The PDK used here is IHP SG13G2 with a modified .lib file: the timing, capacitance and power values were changed, while the .lef, .gds and wire RC files are unchanged. All results below are for the modified .lib, and differ from what the original PDK gives.

===== src/rtl/switch_arbiter_pkg.sv =====
// Shared types and default sizing for the shared-light switch arbiter.
package switch_arbiter_pkg;

    typedef enum logic [1:0] {
        IDLE     = 2'd0,
        ON       = 2'd1,
        COOLDOWN = 2'd2
    } arbState_t;

    localparam int DEF_N       = 4;
    localparam int DEF_TW      = 8;
    localparam int DEF_HOLDOFF = 2;

endpackage


===== src/rtl/switch_arbiter_if.sv =====
// Button/light bundle between the requesters and the arbiter.
interface switch_arbiter_if
    import switch_arbiter_pkg::*;
#(
    parameter int N  = DEF_N,
    parameter int TW = DEF_TW
);
    logic [N-1:0]         button;
    logic [TW-1:0]        timeout_cfg;
    logic                 luz;
    logic [$clog2(N)-1:0] owner;
    logic                 owner_valid;
    logic [N-1:0]         grant;

    modport master (
        output button, timeout_cfg,
        input  luz, owner, owner_valid, grant
    );

    modport slave (
        input  button, timeout_cfg,
        output luz, owner, owner_valid, grant
    );
endinterface


===== src/rtl/rr_pick.sv =====
// Combinational round-robin picker: first set req at or after last+1, wrapping.
module rr_pick #(
    parameter int N  = 4,
    parameter int LW = $clog2(N)
) (
    input  logic [N-1:0]  req,
    input  logic [LW-1:0] last,
    output logic          any,
    output logic [LW-1:0] idx
);

    // Scan farthest-first so the closest candidate after last overwrites.
    always_comb begin
        any = |req;
        idx = '0;
        for (int k = N; k >= 1; k--) begin
            if (req[LW'(last + LW'(k))]) idx = LW'(last + LW'(k));
        end
    end

endmodule


===== src/rtl/switch_arbiter.sv =====
// Shared-light arbiter: one owner at a time, owner press or timeout releases,
// then a fixed holdoff before the next grant.
module switch_arbiter
    import switch_arbiter_pkg::*;
#(
    parameter int N       = DEF_N,
    parameter int TW      = DEF_TW,
    parameter int HOLDOFF = DEF_HOLDOFF
) (
    input logic             clk,
    input logic             reset,
    switch_arbiter_if.slave bus
);

    localparam int LW = $clog2(N);
    localparam int HW = (HOLDOFF > 1) ? $clog2(HOLDOFF) : 1;

    arbState_t     state, stateNxt;
    logic [N-1:0]  buttonQ, press;
    logic [TW-1:0] cnt, cntNxt;
    logic [HW-1:0] holdCnt, holdNxt;
    logic [LW-1:0] lastOwner, lastNxt, ownerR, ownerNxt, pickIdx;
    logic [N-1:0]  grantR, grantNxt;
    logic          luzR, ownerValidR, pickAny, expire;

    assign press  = bus.button & ~buttonQ;
    assign expire = (bus.timeout_cfg != '0) && (cnt == bus.timeout_cfg - TW'(1));

    rr_pick #(.N(N), .LW(LW)) uPick (
        .req  (press),
        .last (lastOwner),
        .any  (pickAny),
        .idx  (pickIdx)
    );

    always_comb begin
        stateNxt = state;
        cntNxt   = cnt;
        holdNxt  = holdCnt;
        grantNxt = '0;
        ownerNxt = ownerR;
        lastNxt  = lastOwner;
        case (state)
            IDLE: if (pickAny) begin
                stateNxt = ON;
                cntNxt   = '0;
                grantNxt = N'(1) << pickIdx;
                ownerNxt = pickIdx;
                lastNxt  = pickIdx;
            end
            ON: begin
                cntNxt = cnt + TW'(1);
                // Owner release and timeout on the same edge collapse into one exit.
                if (press[ownerR] || expire) begin
                    stateNxt = COOLDOWN;
                    holdNxt  = '0;
                end
            end
            COOLDOWN: begin
                if (holdCnt == HW'(HOLDOFF - 1)) stateNxt = IDLE;
                else                             holdNxt  = holdCnt + HW'(1);
            end
            default: stateNxt = IDLE;
        endcase
    end

    // Button register resets to ones so a button held through reset never presses.
    always_ff @(posedge clk or posedge reset) begin
        if (reset) begin
            state       <= IDLE;
            buttonQ     <= '1;
            cnt         <= '0;
            holdCnt     <= '0;
            lastOwner   <= LW'(N - 1);
            ownerR      <= '0;
            grantR      <= '0;
            luzR        <= 1'b0;
            ownerValidR <= 1'b0;
        end else begin
            state       <= stateNxt;
            buttonQ     <= bus.button;
            cnt         <= cntNxt;
            holdCnt     <= holdNxt;
            lastOwner   <= lastNxt;
            ownerR      <= ownerNxt;
            grantR      <= grantNxt;
            luzR        <= (stateNxt == ON);
            ownerValidR <= (stateNxt == ON);
        end
    end

    assign bus.luz         = luzR;
    assign bus.owner_valid = ownerValidR;
    assign bus.owner       = ownerR;
    assign bus.grant       = grantR;

endmodule


===== src/flat_wrapper.sv =====
// flat-port wrapper written by rule: the top's interface ports become plain ports
module switch_arbiter_flat import switch_arbiter_pkg::*;
#(
    parameter int N       = DEF_N,
    parameter int TW      = DEF_TW,
    parameter int HOLDOFF = DEF_HOLDOFF
)
  (clk, reset, bus_button, bus_timeout_cfg, bus_luz, bus_owner, bus_owner_valid, bus_grant);
  switch_arbiter_if #(.N(N), .TW(TW)) bus_i ();
  input logic clk;
  input logic reset;
  input wire logic [$bits(bus_i.button)-1:0] bus_button;
  input wire logic [$bits(bus_i.timeout_cfg)-1:0] bus_timeout_cfg;
  output wire logic [$bits(bus_i.luz)-1:0] bus_luz;
  output wire logic [$bits(bus_i.owner)-1:0] bus_owner;
  output wire logic [$bits(bus_i.owner_valid)-1:0] bus_owner_valid;
  output wire logic [$bits(bus_i.grant)-1:0] bus_grant;
  assign bus_i.button = bus_button;
  assign bus_i.timeout_cfg = bus_timeout_cfg;
  assign bus_luz = bus_i.luz;
  assign bus_owner = bus_i.owner;
  assign bus_owner_valid = bus_i.owner_valid;
  assign bus_grant = bus_i.grant;
  switch_arbiter #(.N(N), .TW(TW), .HOLDOFF(HOLDOFF)) u_core (.clk(clk), .reset(reset), .bus(bus_i));
endmodule

===== config.mk =====
export PLATFORM = ihp-sg13g2
export DESIGN_NAME = switch_arbiter_flat
export DESIGN_NICKNAME = d
export VERILOG_FILES = /design/src/rtl/switch_arbiter_pkg.sv /design/src/rtl/switch_arbiter_if.sv /design/src/rtl/rr_pick.sv /design/src/rtl/switch_arbiter.sv /design/src/flat_wrapper.sv
export SDC_FILE = /design/constraint.sdc
export NUM_CORES = 1
export LEC_CHECK = 0
export BUFFER_PORTS_ARGS = -buffer_cell sg13g2_buf_1
export CELL_PAD_IN_SITES_DETAIL_PLACEMENT = 0
export CELL_PAD_IN_SITES_GLOBAL_PLACEMENT = 2
export CORE_MARGIN = 20
export CORE_UTILIZATION = 37
export DETAILED_ROUTE_END_ITERATION = 12
export HOLD_SLACK_MARGIN = 0.06
export LIB_FILES = /design/modified/sg13g2_stdcell_typ_1p20V_25C.lib
export PLACE_DENSITY = 0.89
export SLEW_MARGIN = 10
export SYNTH_ARGS = -nofsm -noshare
export SYNTH_HDL_FRONTEND = slang
export SYNTH_HIERARCHICAL = 1
export SYNTH_SLANG_ARGS = --single-unit

===== constraint.sdc =====
create_clock -name clk -period 1.99 [get_ports clk]
set_input_delay 0.0995 -clock clk [delete_from_list [all_inputs] [get_ports clk]]
set_output_delay 0.0995 -clock clk [all_outputs]
set_load 0.01 [all_outputs]

===== ihp-sg13g2_excerpts/config.mk =====
# From ihp-sg13g2/config.mk (excerpt)
# The design's config.mk overrides what is set with ?=.
export DONT_USE_CELLS += \
sg13g2_lgcp_1 \
sg13g2_sighold \
sg13g2_slgcp_1 \
sg13g2_dfrbp_2
export IO_PLACER_V ?= Metal2
export IO_PLACER_H ?= Metal3
export MIN_ROUTING_LAYER    ?= Metal2
export MAX_ROUTING_LAYER    ?= Metal5

===== ihp-sg13g2_excerpts/tech.lef =====
# From ihp-sg13g2/lef/sg13g2_tech.lef (excerpt)
LAYER Metal2
  TYPE ROUTING ;
  DIRECTION VERTICAL ;
  PITCH 0.48 ;
  WIDTH 0.20 ;
END Metal2
LAYER Metal3
  TYPE ROUTING ;
  DIRECTION HORIZONTAL ;
  PITCH 0.42 ;
  WIDTH 0.20 ;
END Metal3
LAYER Metal4
  TYPE ROUTING ;
  DIRECTION VERTICAL ;
  PITCH 0.48 ;
  WIDTH 0.20 ;
END Metal4
LAYER Metal5
  TYPE ROUTING ;
  DIRECTION HORIZONTAL ;
  PITCH 0.42 ;
  WIDTH 0.20 ;
END Metal5
# From ihp-sg13g2/lef/sg13g2_stdcell.lef (excerpt)
SITE CoreSite
  CLASS CORE ;
  SIZE 0.48 BY 3.78 ;
END CoreSite

===== ihp-sg13g2_excerpts/setRC.tcl =====
# From ihp-sg13g2/setRC.tcl (excerpt)
# Resistance in kohm and capacitance in pF, per um of wire. Final timing uses extracted values instead.
set_layer_rc -layer Metal2 -resistance 2.53519E-03 -capacitance 1.69121E-04
set_layer_rc -layer Metal3 -resistance 1.54329E-03 -capacitance 1.82832E-04
set_layer_rc -layer Metal4 -resistance 6.31424E-04 -capacitance 1.66454E-04
set_layer_rc -layer Metal5 -resistance 6.84051E-04 -capacitance 8.57431E-05
set_wire_rc -signal -resistance 2.07259E-03 -capacitance 1.73072E-04
set_wire_rc -clock -resistance 2.48603E-03 -capacitance 1.44812E-04

===== ihp-sg13g2_excerpts/modified/cells.lib =====
/* modified .lib (not the original values) */
/* Excerpt of the modified library that the flow read. It holds, for a selection of cell families,
   the type with the most instances after synthesis. Some cells of the worst setup path after layout
   are included. Some of that path's arcs have their delay table, with only the index points near
   the path's slews and loads. Further tables are examples, with their first few index points only.
   Other cells, attributes and tables are omitted. */
/* /design/modified/sg13g2_stdcell_typ_1p20V_25C.lib (modified) */
library (sg13g2_stdcell_typ_1p20V_25C) {
  delay_model : table_lookup;
  capacitive_load_unit (1,pf);
  leakage_power_unit : "1pW";
  time_unit : "1ns";
  voltage_unit : "1V";
  nom_voltage : 1.2;
  power_lut_template (POWER_7x7ds1) {
    variable_1 : input_transition_time;
    variable_2 : total_output_net_capacitance;
  }
  lu_table_template (TIMING_DELAY_7x7ds1) {
    variable_1 : input_net_transition;
    variable_2 : total_output_net_capacitance;
  }
  power_lut_template (passive_POWER_7x1ds1) {
    variable_1 : input_transition_time;
  }
  cell (sg13g2_a22oi_1) {
    area : 10.8486;
    cell_leakage_power : 173.581;
    pin (Y) {
      direction : "output";
      function : "!((A1*A2)+(B1*B2))";
      max_capacitance : 0.3;
      timing () {
        related_pin : "A1";
        timing_sense : negative_unate;
        timing_type : combinational;
        cell_rise (TIMING_DELAY_7x7ds1) {
          index_1 ("0.0186, 0.0966, 0.174");
          index_2 ("0.001, 0.0234");
          values ( \
            "0.0573198, 0.196683", \
            "0.0869497, 0.231987", \
            "0.10457, 0.261374" \
          );
        }
      }
    }
    pin (A1) {
      direction : "input";
      capacitance : 0.00328983;
    }
    pin (A2) {
      direction : "input";
      capacitance : 0.00328143;
    }
    pin (B1) {
      direction : "input";
      capacitance : 0.00322014;
    }
    pin (B2) {
      direction : "input";
      capacitance : 0.00319631;
    }
  }
  cell (sg13g2_and2_1) {
    area : 9.072;
    cell_leakage_power : 183.021;
    pin (X) {
      direction : "output";
      function : "(A*B)";
      max_capacitance : 0.3;
      timing () {
        related_pin : "B";
        timing_sense : positive_unate;
        timing_type : combinational;
        cell_fall (TIMING_DELAY_7x7ds1) {
          index_1 ("0.0186, 0.0966");
          index_2 ("0.001, 0.0234, 0.039");
          values ( \
            "0.0841794, 0.161612, 0.209635", \
            "0.133391, 0.212373, 0.260593" \
          );
        }
      }
    }
    pin (A) {
      direction : "input";
      capacitance : 0.00322905;
    }
    pin (B) {
      direction : "input";
      capacitance : 0.00322087;
    }
  }
  cell (sg13g2_buf_1) {
    area : 7.2576;
    cell_leakage_power : 126.865;
    pin (X) {
      direction : "output";
      function : "A";
      max_capacitance : 0.3;
      timing () {
        related_pin : "A";
        timing_sense : positive_unate;
        timing_type : combinational;
        cell_fall (TIMING_DELAY_7x7ds1) {
          index_1 ("0.0186, 0.0966");
          index_2 ("0.001, 0.0234, 0.039");
          values ( \
            "0.0727237, 0.14889, 0.197028", \
            "0.117964, 0.196148, 0.244377" \
          );
        }
      }
    }
    pin (A) {
      direction : "input";
      capacitance : 0.00233129;
    }
  }
  cell (sg13g2_dfrbpq_1) {
    area : 48.9888;
    cell_leakage_power : 546.252;
    pin (Q) {
      direction : "output";
      function : "IQ";
      max_capacitance : 0.3;
      timing () {
        related_pin : "CLK";
        timing_sense : non_unate;
        timing_type : rising_edge;
        cell_rise (TIMING_DELAY_7x7ds1) {
          index_1 ("0.0186, 0.0966");
          index_2 ("0.001, 0.0234, 0.039");
          values ( \
            "0.203206, 0.288023, 0.344334", \
            "0.252048, 0.337613, 0.394074" \
          );
        }
      }
    }
    pin (CLK) {
      direction : "input";
      capacitance : 0.00312974;
      internal_power () {
        rise_power (passive_POWER_7x1ds1) {
          index_1 ("0.0186, 0.0966");
          values ( \
            "0.0114887, 0.0110869" \
          );
        }
      }
    }
    pin (D) {
      direction : "input";
      capacitance : 0.00160417;
    }
    pin (RESET_B) {
      direction : "input";
      capacitance : 0.00574793;
    }
    ff (IQ,IQN) {
      clear : "RESET_B'";
      clocked_on : "CLK";
      next_state : "D";
    }
  }
  cell (sg13g2_inv_1) {
    area : 5.4432;
    cell_leakage_power : 78.754;
    pin (Y) {
      direction : "output";
      function : "!(A)";
      max_capacitance : 0.3;
      timing () {
        related_pin : "A";
        timing_sense : negative_unate;
        timing_type : combinational;
        cell_rise (TIMING_DELAY_7x7ds1) {
          index_1 ("0.0186, 0.0966, 0.174");
          index_2 ("0.001, 0.0234, 0.039");
          values ( \
            "0.0292019, 0.120554, 0.181955", \
            "0.0565634, 0.180878, 0.244726", \
            "0.0702322, 0.228663, 0.299957" \
          );
        }
      }
      internal_power () {
        related_pin : "A";
        rise_power (POWER_7x7ds1) {
          index_1 ("0.0186, 0.0966");
          index_2 ("0.001, 0.0234, 0.039");
          values ( \
            "0.00185241, 0.00238209, 0.0023748", \
            "0.00185186, 0.00208724, 0.00218076" \
          );
        }
      }
    }
    pin (A) {
      direction : "input";
      capacitance : 0.00278143;
    }
  }
  cell (sg13g2_mux2_1) {
    area : 18.144;
    cell_leakage_power : 300.534;
    pin (X) {
      direction : "output";
      function : "(!S*A0)+(S*A1)";
      max_capacitance : 0.3;
      timing () {
        related_pin : "A0";
        timing_sense : positive_unate;
        timing_type : combinational;
        cell_rise (TIMING_DELAY_7x7ds1) {
          index_1 ("0.0186, 0.0966");
          index_2 ("0.001, 0.0234, 0.039");
          values ( \
            "0.0948702, 0.179673, 0.232977", \
            "0.137516, 0.222718, 0.276138" \
          );
        }
      }
    }
    pin (A0) {
      direction : "input";
      capacitance : 0.00266933;
    }
    pin (A1) {
      direction : "input";
      capacitance : 0.00276923;
    }
    pin (S) {
      direction : "input";
      capacitance : 0.0048483;
    }
  }
  cell (sg13g2_nand2_1) {
    area : 7.2576;
    cell_leakage_power : 162.491;
    pin (Y) {
      direction : "output";
      function : "!(A*B)";
      max_capacitance : 0.3;
      timing () {
        related_pin : "A";
        timing_sense : negative_unate;
        timing_type : combinational;
        cell_rise (TIMING_DELAY_7x7ds1) {
          index_1 ("0.0186, 0.0966, 0.174");
          index_2 ("0.001, 0.0234");
          values ( \
            "0.0418011, 0.159823", \
            "0.0804183, 0.238304", \
            "0.0996899, 0.300487" \
          );
        }
      }
    }
    pin (A) {
      direction : "input";
      capacitance : 0.00346312;
    }
    pin (B) {
      direction : "input";
      capacitance : 0.00357374;
    }
  }
  cell (sg13g2_nor2_1) {
    area : 7.2576;
    cell_leakage_power : 87.8989;
    pin (Y) {
      direction : "output";
      function : "!(A+B)";
      max_capacitance : 0.3;
      timing () {
        related_pin : "A";
        timing_sense : negative_unate;
        timing_type : combinational;
        cell_rise (TIMING_DELAY_7x7ds1) {
          index_1 ("0.0186, 0.0966, 0.174");
          index_2 ("0.001, 0.0234");
          values ( \
            "0.0427869, 0.176375", \
            "0.0669228, 0.208121", \
            "0.0800374, 0.23582" \
          );
        }
      }
    }
    pin (A) {
      direction : "input";
      capacitance : 0.00270621;
    }
    pin (B) {
      direction : "input";
      capacitance : 0.00259796;
    }
  }
  cell (sg13g2_o21ai_1) {
    area : 9.072;
    cell_leakage_power : 170.964;
    pin (Y) {
      direction : "output";
      function : "!((A1+A2)*B1)";
      max_capacitance : 0.3;
      timing () {
        related_pin : "A2";
        timing_sense : negative_unate;
        timing_type : combinational;
        cell_fall (TIMING_DELAY_7x7ds1) {
          index_1 ("0.0186, 0.0966");
          index_2 ("0.001, 0.0234, 0.039");
          values ( \
            "0.0629158, 0.213877, 0.316576", \
            "0.100105, 0.269986, 0.374011" \
          );
        }
      }
      internal_power () {
        related_pin : "B1";
        rise_power (POWER_7x7ds1) {
          index_1 ("0.0186, 0.0966, 0.174");
          index_2 ("0.001, 0.0234, 0.039");
          values ( \
            "0.00153626, 0.00200214, 0.00199522", \
            "0.00139714, 0.00178803, 0.00182338", \
            "0.00153165, 0.00165681, 0.0017805" \
          );
        }
      }
    }
    pin (A1) {
      direction : "input";
      capacitance : 0.00411329;
    }
    pin (A2) {
      direction : "input";
      capacitance : 0.00407553;
    }
    pin (B1) {
      direction : "input";
      capacitance : 0.00391575;
    }
  }
  cell (sg13g2_or4_1) {
    area : 14.5152;
    cell_leakage_power : 192.369;
    pin (X) {
      direction : "output";
      function : "(A+B+C+D)";
      max_capacitance : 0.3;
      timing () {
        related_pin : "A";
        timing_sense : positive_unate;
        timing_type : combinational;
        cell_fall (TIMING_DELAY_7x7ds1) {
          index_1 ("0.0966, 0.174");
          index_2 ("0.001, 0.0234, 0.039");
          values ( \
            "0.244386, 0.344374, 0.392424", \
            "0.266109, 0.366817, 0.414461" \
          );
        }
      }
    }
    pin (A) {
      direction : "input";
      capacitance : 0.00310542;
    }
    pin (B) {
      direction : "input";
      capacitance : 0.00299658;
    }
    pin (C) {
      direction : "input";
      capacitance : 0.00295727;
    }
    pin (D) {
      direction : "input";
      capacitance : 0.00285875;
    }
  }
  cell (sg13g2_xnor2_1) {
    area : 14.5152;
    cell_leakage_power : 430.435;
    pin (Y) {
      direction : "output";
      function : "!(A^B)";
      max_capacitance : 0.3;
      timing () {
        related_pin : "A";
        timing_sense : non_unate;
        timing_type : combinational;
        cell_rise (TIMING_DELAY_7x7ds1) {
          index_1 ("0.0186, 0.0966");
          index_2 ("0.001, 0.0234, 0.039");
          values ( \
            "0.0712589, 0.244204, 0.362015", \
            "0.107339, 0.286344, 0.404631" \
          );
        }
      }
    }
    pin (A) {
      direction : "input";
      capacitance : 0.00657749;
    }
    pin (B) {
      direction : "input";
      capacitance : 0.00595332;
    }
  }
}

# results with the modified .lib
# ---- After elaboration in Yosys (flattened, before gate mapping)
# Index checks and enable logic that the tools add are counted.
dict set report word_totals {
  wordCells 63
  output_inout_bits 8
  inputBits 14
  regBits 24
}
dict set report op_classes {
  n_eq_ne 6
  addsub 6
  n_mux 25
  magnitude_cmp 5
  n_reduce_logical 10
  shifts 1
  bitwise_logic 2
}
# op n
set op_table {}
lappend op_table {{8-bit case mux with 2 select lines} 1}
lappend op_table {{2-bit by 3-bit less-than comparator with 1-bit output, second input constant} 5}
lappend op_table {{2-bit two-way mux} 7}
lappend op_table {{1-bit binary-select mux with 2-bit select} 5}
lappend op_table {{8-bit by 1-bit adder with 8-bit output, second input constant} 1}
lappend op_table {{8-bit == test} 1}
lappend op_table {{4-bit two-way mux} 2}
lappend op_table {{8-bit two-way mux} 1}
lappend op_table {{8-bit nonzero test} 1}
lappend op_table {{8-bit by 1-bit subtractor with 8-bit output, second input constant} 1}
lappend op_table {{1-bit two-way mux} 7}
lappend op_table {{2-bit case mux with 3 select lines} 1}
lappend op_table {{2-bit AND reduction} 3}
lappend op_table {{2-bit adder, second input constant} 2}
lappend op_table {{4-bit bitwise AND} 1}
lappend op_table {{2-bit by 1-bit == test with 1-bit output, second input constant} 2}
lappend op_table {{2-bit by 1-bit != test with 1-bit output, second input constant} 2}
lappend op_table {{4-bit inverter} 1}
lappend op_table {{2-bit nonzero test} 2}
lappend op_table {{4-bit OR reduction} 1}
lappend op_table {{1-bit by 2-bit left shift with 4-bit output, first input constant} 1}
lappend op_table {{2-bit by 1-bit adder with 2-bit output, second input constant} 1}
lappend op_table {{2-bit == test, second input constant} 1}
lappend op_table {{2-bit zero test} 1}
lappend op_table {{other kinds (4)} 4}

# ---- Depth between registers and ports, before layout
dict set report logic_depth {
  depth_word 11
  ltp_mapped 6
}

# ---- Modules after synthesis
# The synthesis kept the hierarchy.
# module area_each_um2 seq_area_each_um2 n_inst cells_per_inst
set by_module_without_submodules {}
lappend by_module_without_submodules {switch_arbiter 2255.1 1126.7 1 138}
lappend by_module_without_submodules {rr_pick 141.5 0.0 1 15}

# ---- Worst setup path after synthesis
# Ideal clock, no wire load.
dict set report synth_path {
  path_kind {reg-to-reg}
  start {register u_core.buttonQ[1]}
  end {register u_core.cnt[6]}
  required_ns 1.794
  setup_ns 0.196
  path_buffers 1
  arrival_ns 1.291
  path_stages_with_launch 7
  period_less_slack_ns 1.487
  slack_ns 0.503
  path_cell_list {dfrbpq_1 and2_1 or4_1 nand2_1 buf_1 nand3_1 o21ai_1}
}
dict set report synth_via {
  elab_chain_len 5
}
# item line
set synth_lines {}
lappend synth_lines {{start: declaration} switch_arbiter.sv:19} ;# logic [N-1:0] buttonQ, press;
lappend synth_lines {{start signal: assignment} switch_arbiter.sv:81} ;# buttonQ <= bus.button;
lappend synth_lines {{4-bit inverter} switch_arbiter.sv:26} ;# assign press = bus.button & ~buttonQ;
lappend synth_lines {{4-bit bitwise AND} switch_arbiter.sv:26}
lappend synth_lines {{net u_core.press[1]} switch_arbiter.sv:19}
lappend synth_lines {{4-bit OR reduction} rr_pick.sv:14} ;# any = |req;
lappend synth_lines {{net u_core.pickAny} switch_arbiter.sv:24} ;# logic luzR, ownerValidR, pickAny, expire;
lappend synth_lines {{2-bit by 1-bit != test with 1-bit output (no source line)} --}
lappend synth_lines {{2-bit AND reduction (no source line)} --}
lappend synth_lines {{end signal: assignment} switch_arbiter.sv:82} ;# cnt <= cntNxt;
lappend synth_lines {{end: declaration} switch_arbiter.sv:20} ;# logic [TW-1:0] cnt, cntNxt;
# The timed path passes the listed nets, and every way through them passes these cells.
# A chain may end at the register's enable or synchronous reset.

# ---- Worst setup path after layout
dict set report layout_path {
  start {input port bus_button[1]}
  end {register u_core.lastOwner[0]}
}
# item line
set layout_rtl {}
lappend layout_rtl {{start: declaration} flat_wrapper.sv:12} ;# input wire logic [$bits(bus_i.button)-1:0] bus_button;
lappend layout_rtl {{4-bit bitwise AND} switch_arbiter.sv:26}
lappend layout_rtl {{net u_core.press[1]} switch_arbiter.sv:19}
lappend layout_rtl {{4-bit OR reduction} rr_pick.sv:14}
lappend layout_rtl {{net u_core.pickAny} switch_arbiter.sv:24}
lappend layout_rtl {{2-bit AND reduction (no source line)} --}
lappend layout_rtl {{end signal: assignment} switch_arbiter.sv:74} ;# lastOwner <= LW'(N - 1);
lappend layout_rtl {{end signal: assignment} switch_arbiter.sv:84} ;# lastOwner <= lastNxt;
lappend layout_rtl {{end: declaration} switch_arbiter.sv:22} ;# logic [LW-1:0] lastOwner, lastNxt, ownerR, ownerNxt, pickIdx;
# The timed path passes the listed nets, and every way through them passes these cells. The select of a mux whose other input is x is not followed.

# ---- The excerpt's cells in the synthesized netlist
# lib_cell n total_area_um2
set synth_cell_usage {}
lappend synth_cell_usage {dfrbpq_1 23 1126.7}
lappend synth_cell_usage {inv_1 18 98.0}
lappend synth_cell_usage {o21ai_1 12 108.9}
lappend synth_cell_usage {nand2_1 12 87.1}
lappend synth_cell_usage {nor2_1 8 58.1}
lappend synth_cell_usage {a22oi_1 6 65.1}
lappend synth_cell_usage {and2_1 6 54.4}
lappend synth_cell_usage {mux2_1 4 72.6}
lappend synth_cell_usage {xnor2_1 4 58.1}
lappend synth_cell_usage {or4_1 2 29.0}
lappend synth_cell_usage {buf_1 2 14.5}
lappend synth_cell_usage {{other types (19)} 56 624.2}
lappend synth_cell_usage {{all cells} 153 2396.6}

# ---- Slew, load and delay along the final worst setup path
# With extracted wires. A load is pins plus wire; the timer also models wire resistance, so a delay can differ from the table's value at that load.
dict set report layout_launch {
  path_kind {input-to-reg}
  input_arrival_ns 0.0995
}
# lib_cell arc edge_in_out wire_delay_in_ns input_slew_ns load_pF cell_delay_ns out_arrival_ns
set layout_arcs {}
lappend layout_arcs {dlygate4sd3_1 {A to X} {fall to fall} 0.0000 0.0001 0.0027 0.4892 0.5887}
lappend layout_arcs {buf_1 {A to X} {fall to fall} 0.0000 0.0497 0.0089 0.1178 0.7065}
lappend layout_arcs {and2_1 {B to X} {fall to fall} 0.0001 0.0510 0.0206 0.1728 0.8795}
lappend layout_arcs {or4_1 {A to X} {fall to fall} 0.0003 0.1001 0.0129 0.2982 1.1780}
lappend layout_arcs {nand2_1 {A to Y} {fall to rise} 0.0001 0.0841 0.0143 0.1639 1.3420}
lappend layout_arcs {buf_1 {A to X} {rise to rise} 0.0001 0.1408 0.0386 0.2809 1.6230}
lappend layout_arcs {buf_1 {A to X} {rise to rise} 0.0008 0.2244 0.0104 0.1953 1.8192}
lappend layout_arcs {o21ai_1 {A2 to Y} {rise to fall} 0.0001 0.0770 0.0027 0.1032 1.9224}
dict set report layout_path_end {
  arrival_ns 1.9225
  required_ns 2.0902
  slack_ns 0.1678
}

# results with the modified .lib
==> summary.txt <==
Timing
  – Worst-case clock skew: 0.00991 ns
  – Fmax: ~0.55 GHz
  – Unrepaired setup endpoints after global routing: no
  – Slew margin rel.: 84.5%
  – Worst-margin pin slew: 0.390 ns
  – Final TNS setup: 0 ns
  – Total count of hold-check failures in the final report: 0
  – Post-route clock period utilization: ~90%
  – Number of max-fanout violations in the final report: 0
  – Final number of max-transition violations: 0
  – Setup violations, final: 0
  – Post-layout minimum cycle time: between 1.5 and 2 ns
  – Setup slack of the critical path after layout: 0.168 ns

Drt
  – DRT antenna net count: 0
  – Sum of Metal4 wire segment lengths after detailed routing: 13 um
  – Total wirelength of the detailed-routed design: approximately 4000 um
  – DRC violation total after the first TritonRoute iteration: 59
  – Routed wire length per instance: 21.2 um
  – Total number of vias: about 1100
  – Routed wl Metal3: between 1500 and 2000 um
  – Routed vias/inst: 5.91
  – Count of unresolved DRC violations after routing: 0
  – Routed length on Metal2: 2370 um
  – Count of TritonRoute iterations in the first routing pass: 4

Final layout
  – Post-synthesis to final-layout area growth: 13.2%
  – Cell area after layout: 0.00271 mm2
  – Total Nets Final: 204
  – Share of final-layout standard cells stronger than drive strength 1: 4.76%
  – Antenna diode count: 0

Critical path
  – Buf/Inv on CP: 4
  – Reg2Reg Capture Point: u_core/cnt[6]
  – Worst reg-to-reg setup slack: 0.31 ns
  – Startpoint types: primary input
  – Critical path fanouts, max: 8
  – Worst endpoint data arrival time: 1.92 ns
  – CP Launch Point: bus_button[1]
  – Nature of the critical path endpoint: register
  – Required time at the worst-slack endpoint: 2.09 ns
  – Classification of the worst setup path: in2reg
  – Largest stage delay on the critical path: around 0.5 ns
  – Reg2Reg Launch Point: u_core/cnt[2]
  – Total stage count of the critical path: 8
  – Worst-path cell chain: dlygate4sd3_1 -> buf_1 -> and2_1 -> or4_1 -> nand2_1 -> buf_1 -> buf_1 -> o21ai_1
  – Cell family with most CP delay: buffers and inverters
  – CP most frequent cell: sg13g2_buf_1
  – CP endpoint: u_core/lastOwner[0]
  – Cell at the slowest stage of the critical path: sg13g2_dlygate4sd3_1
  – Worst Reg2Reg Path Length in Cells: 5

Die
  – Count of pins on the block boundary: 22
  – Overall die height: 120 um
  – Total number of tap cells: 0
  – Std-Cell Core Area: a little over 0.006 mm2
  – Starting density of the core: between 30% and 40%
  – Width of the die: between 100 and 150 um
  – Std cell rows: 20
  – DIE AREA: 0.0145 mm2

Flow run
  – # Max-Cap Violations: 0

GRT
  – Largest net degree at the start of global routing: 9
  – Layer with the highest usage after global routing: Metal2
  – Global Route Metal3 Usage: about 6.4%
  – Number of global-route vias before repair: 1169
  – Number of antenna violations at the first check in global routing: 0
  – Global-route wire length before repair: 6750 um
  – Metal2 Usage GRT: 10.8%
  – Metal4 track demand over resource in global routing: 0%
  – Total GRT Usage: roughly 4.2%
  – Global route overflow: 0

Logic synthesis
  – Total number of yosys warnings: 5
  – Average cell area after synthesis: 15.7 um2
  – Synthesized netlist cell count: 153
  – Seq cells post-synth: 23
  – Summed instance area of the synthesized netlist: around 0.0024 mm2
  – Number of nets in the synthesized netlist: around 170
  – Sequential area share after synthesis: approximately 47%
  – Synth unique cells: 30

Placed design
  – Final RePlAce weighted congestion: 0.488
  – Instance area after placement: approximately 0.0026 mm2
  – HPWL after DPL: 3140 um
  – Post-Place Setup Slack: 0.258 ns
  – IO Port Bufs: 21

Clocking
  – Number of CTS-inserted buffers: 5
  – CTS root buffer: sg13g2_buf_4
  – Clock latency of the later-clocked register in the worst-skew pair: 0.28 ns
  – Largest buffer count on any clock path: 2
  – Number of sinks on the clock net: 23
  – TritonCTS clock tree: built
  – Clock transition time at the flip-flop clock pins of the worst setup and hold paths: around 0.07 ns
  – Count of H-tree levels built during CTS: 2

Power and ir drop
  – Combinational fraction of design power: 26.4%
  – Switching Share: 27.3%
  – Total net switching power: 0.000405 W
  – Worst VDD drop: around 0.0035 V
  – Pwr Total: 0.00148 W
  – Part of the total power dissipated in the clock network: 13.7%
  – Cell-internal power: 0.00108 W
  – PwrDens: 546 mW/mm2
  – Share of power burned in registers: 59.8%
  – Static power due to leakage: 323 nW

Worst hold path
  – Hold WC Path Type: in2async

Status
  – Status: finished clean
[layout make-up]
class,instances,area [um2]
fillers,390,3350
flip-flops and latches,23,1130
inverters,19,105
clock buffers,5,72.6
clock inverters,1,5.44
repair buffers,34,285
multi-input cells,107,1120
[worst min path at each step]
stage,to,slack [ns],cells after the start
after global placement,u_core/buttonQ[0],0.28,2
after global routing,u_core/state[1],0.26,2
final,u_core/state[1],0.25,2
after detailed placement,u_core/buttonQ[2],0.28,2
after CTS,u_core/state[1],0.26,2
after floorplan,u_core/buttonQ[0],0.17,1
[power by group through the flow]
stage / combinational, W / clock (W) / sequential [W]
final: 0.000392 / 0.000203 / 0.000886
after global routing: 0.000441 / 0.000225 / 0.000897
after CTS: 0.000391 / 0.000208 / 0.000887
after detailed placement: 0.000382 / 0 / 0.000900
after global placement: 0.000372 / 0 / 0.000896
after floorplan: 0.000306 / 0 / 0.000879
[through the flow]
step	hold WS (ns)	utilization (%)	instances
6_report	0.247	44.8	189
4_1_cts	0.260	44.6	188
5_1_grt	0.265	44.8	189
2_1_floorplan	0.170	-	153
3_3_place_gp	0.281	42.2	178
3_5_place_dp	0.282	42.2	178
[sequential cells by signal, summed over array words and instances (netlist names)]
signal	cells
u_core/cnt	8
u_core/bus.grant	4
u_core/buttonQ	4
u_core/bus.owner	2
u_core/lastOwner	2
u_core/state	2
u_core/holdCnt	1
[per-layer routing]
metal / vias up / share of wire, %
Metal1: 620 / -
Metal3: 6 / 40
Metal4: 0 / 0.32
Metal2: 491 / 59
Metal5: - / 0
[what timing repair did]
action | CTS | global route
resized for setup | 0 | 0
hold buffers | 4 | 0
hold endpoints to repair | 4 | 0
endpoints found under the setup margin | 0 | 1
setup buffers | 0 | 1
[logic make-up after synthesis]
logic type	Yosys count	synth area share, %
and+or+nand+nor	66	25.2
AOI/OAI and AO/OA	30	12.9
DFF	23	47.0
buffers and inverters	23	6.36
muxes	6	5.45
xor gates and xnor gates	5	3.03
[placed cells by master (no fill, tap or decap), drive strengths merged, types with 5 or more instances in the layout]
| cell | count |
|---|---|
| buf | 35 |
| dfrbpq | 23 |
| inv | 20 |
| o21ai | 12 |
| nand2 | 12 |
| nand2b | 10 |
| nor2 | 9 |
| nor3 | 6 |
| a22oi | 6 |
| and2 | 6 |
| nor4 | 6 |
| a21oi | 6 |
| mux2 | 5 |
[cells in the mapped netlist, drive strengths merged]
| master | count | area (um2) |
|---|---|---|
| a221oi | 3 | 43.5 |
| a21oi | 6 | 54.4 |
| a22oi | 6 | 65.1 |
| nand3b | 1 | 12.7 |
| nand2 | 12 | 87.1 |
| inv | 19 | 105 |
| and3 | 3 | 38.1 |
| a21o | 3 | 38.1 |
| nor2b | 3 | 27.2 |
| nand4 | 2 | 21.8 |
| dfrbpq | 23 | 1130 |
| nor2 | 9 | 68.9 |
| o21ai | 12 | 109 |
| buf | 4 | 47.2 |
| or4 | 2 | 29.0 |
| nor3 | 6 | 54.4 |
| mux2 | 5 | 92.5 |
| xor2 | 1 | 14.5 |
| xnor2 | 4 | 58.1 |
| nand2b | 10 | 90.7 |
| and2 | 6 | 54.4 |
| or2 | 2 | 18.1 |
| nand3 | 4 | 36.3 |
| nor4 | 6 | 65.3 |
| mux4 | 1 | 38.1 |
Power figures use the tool's default switching activity.
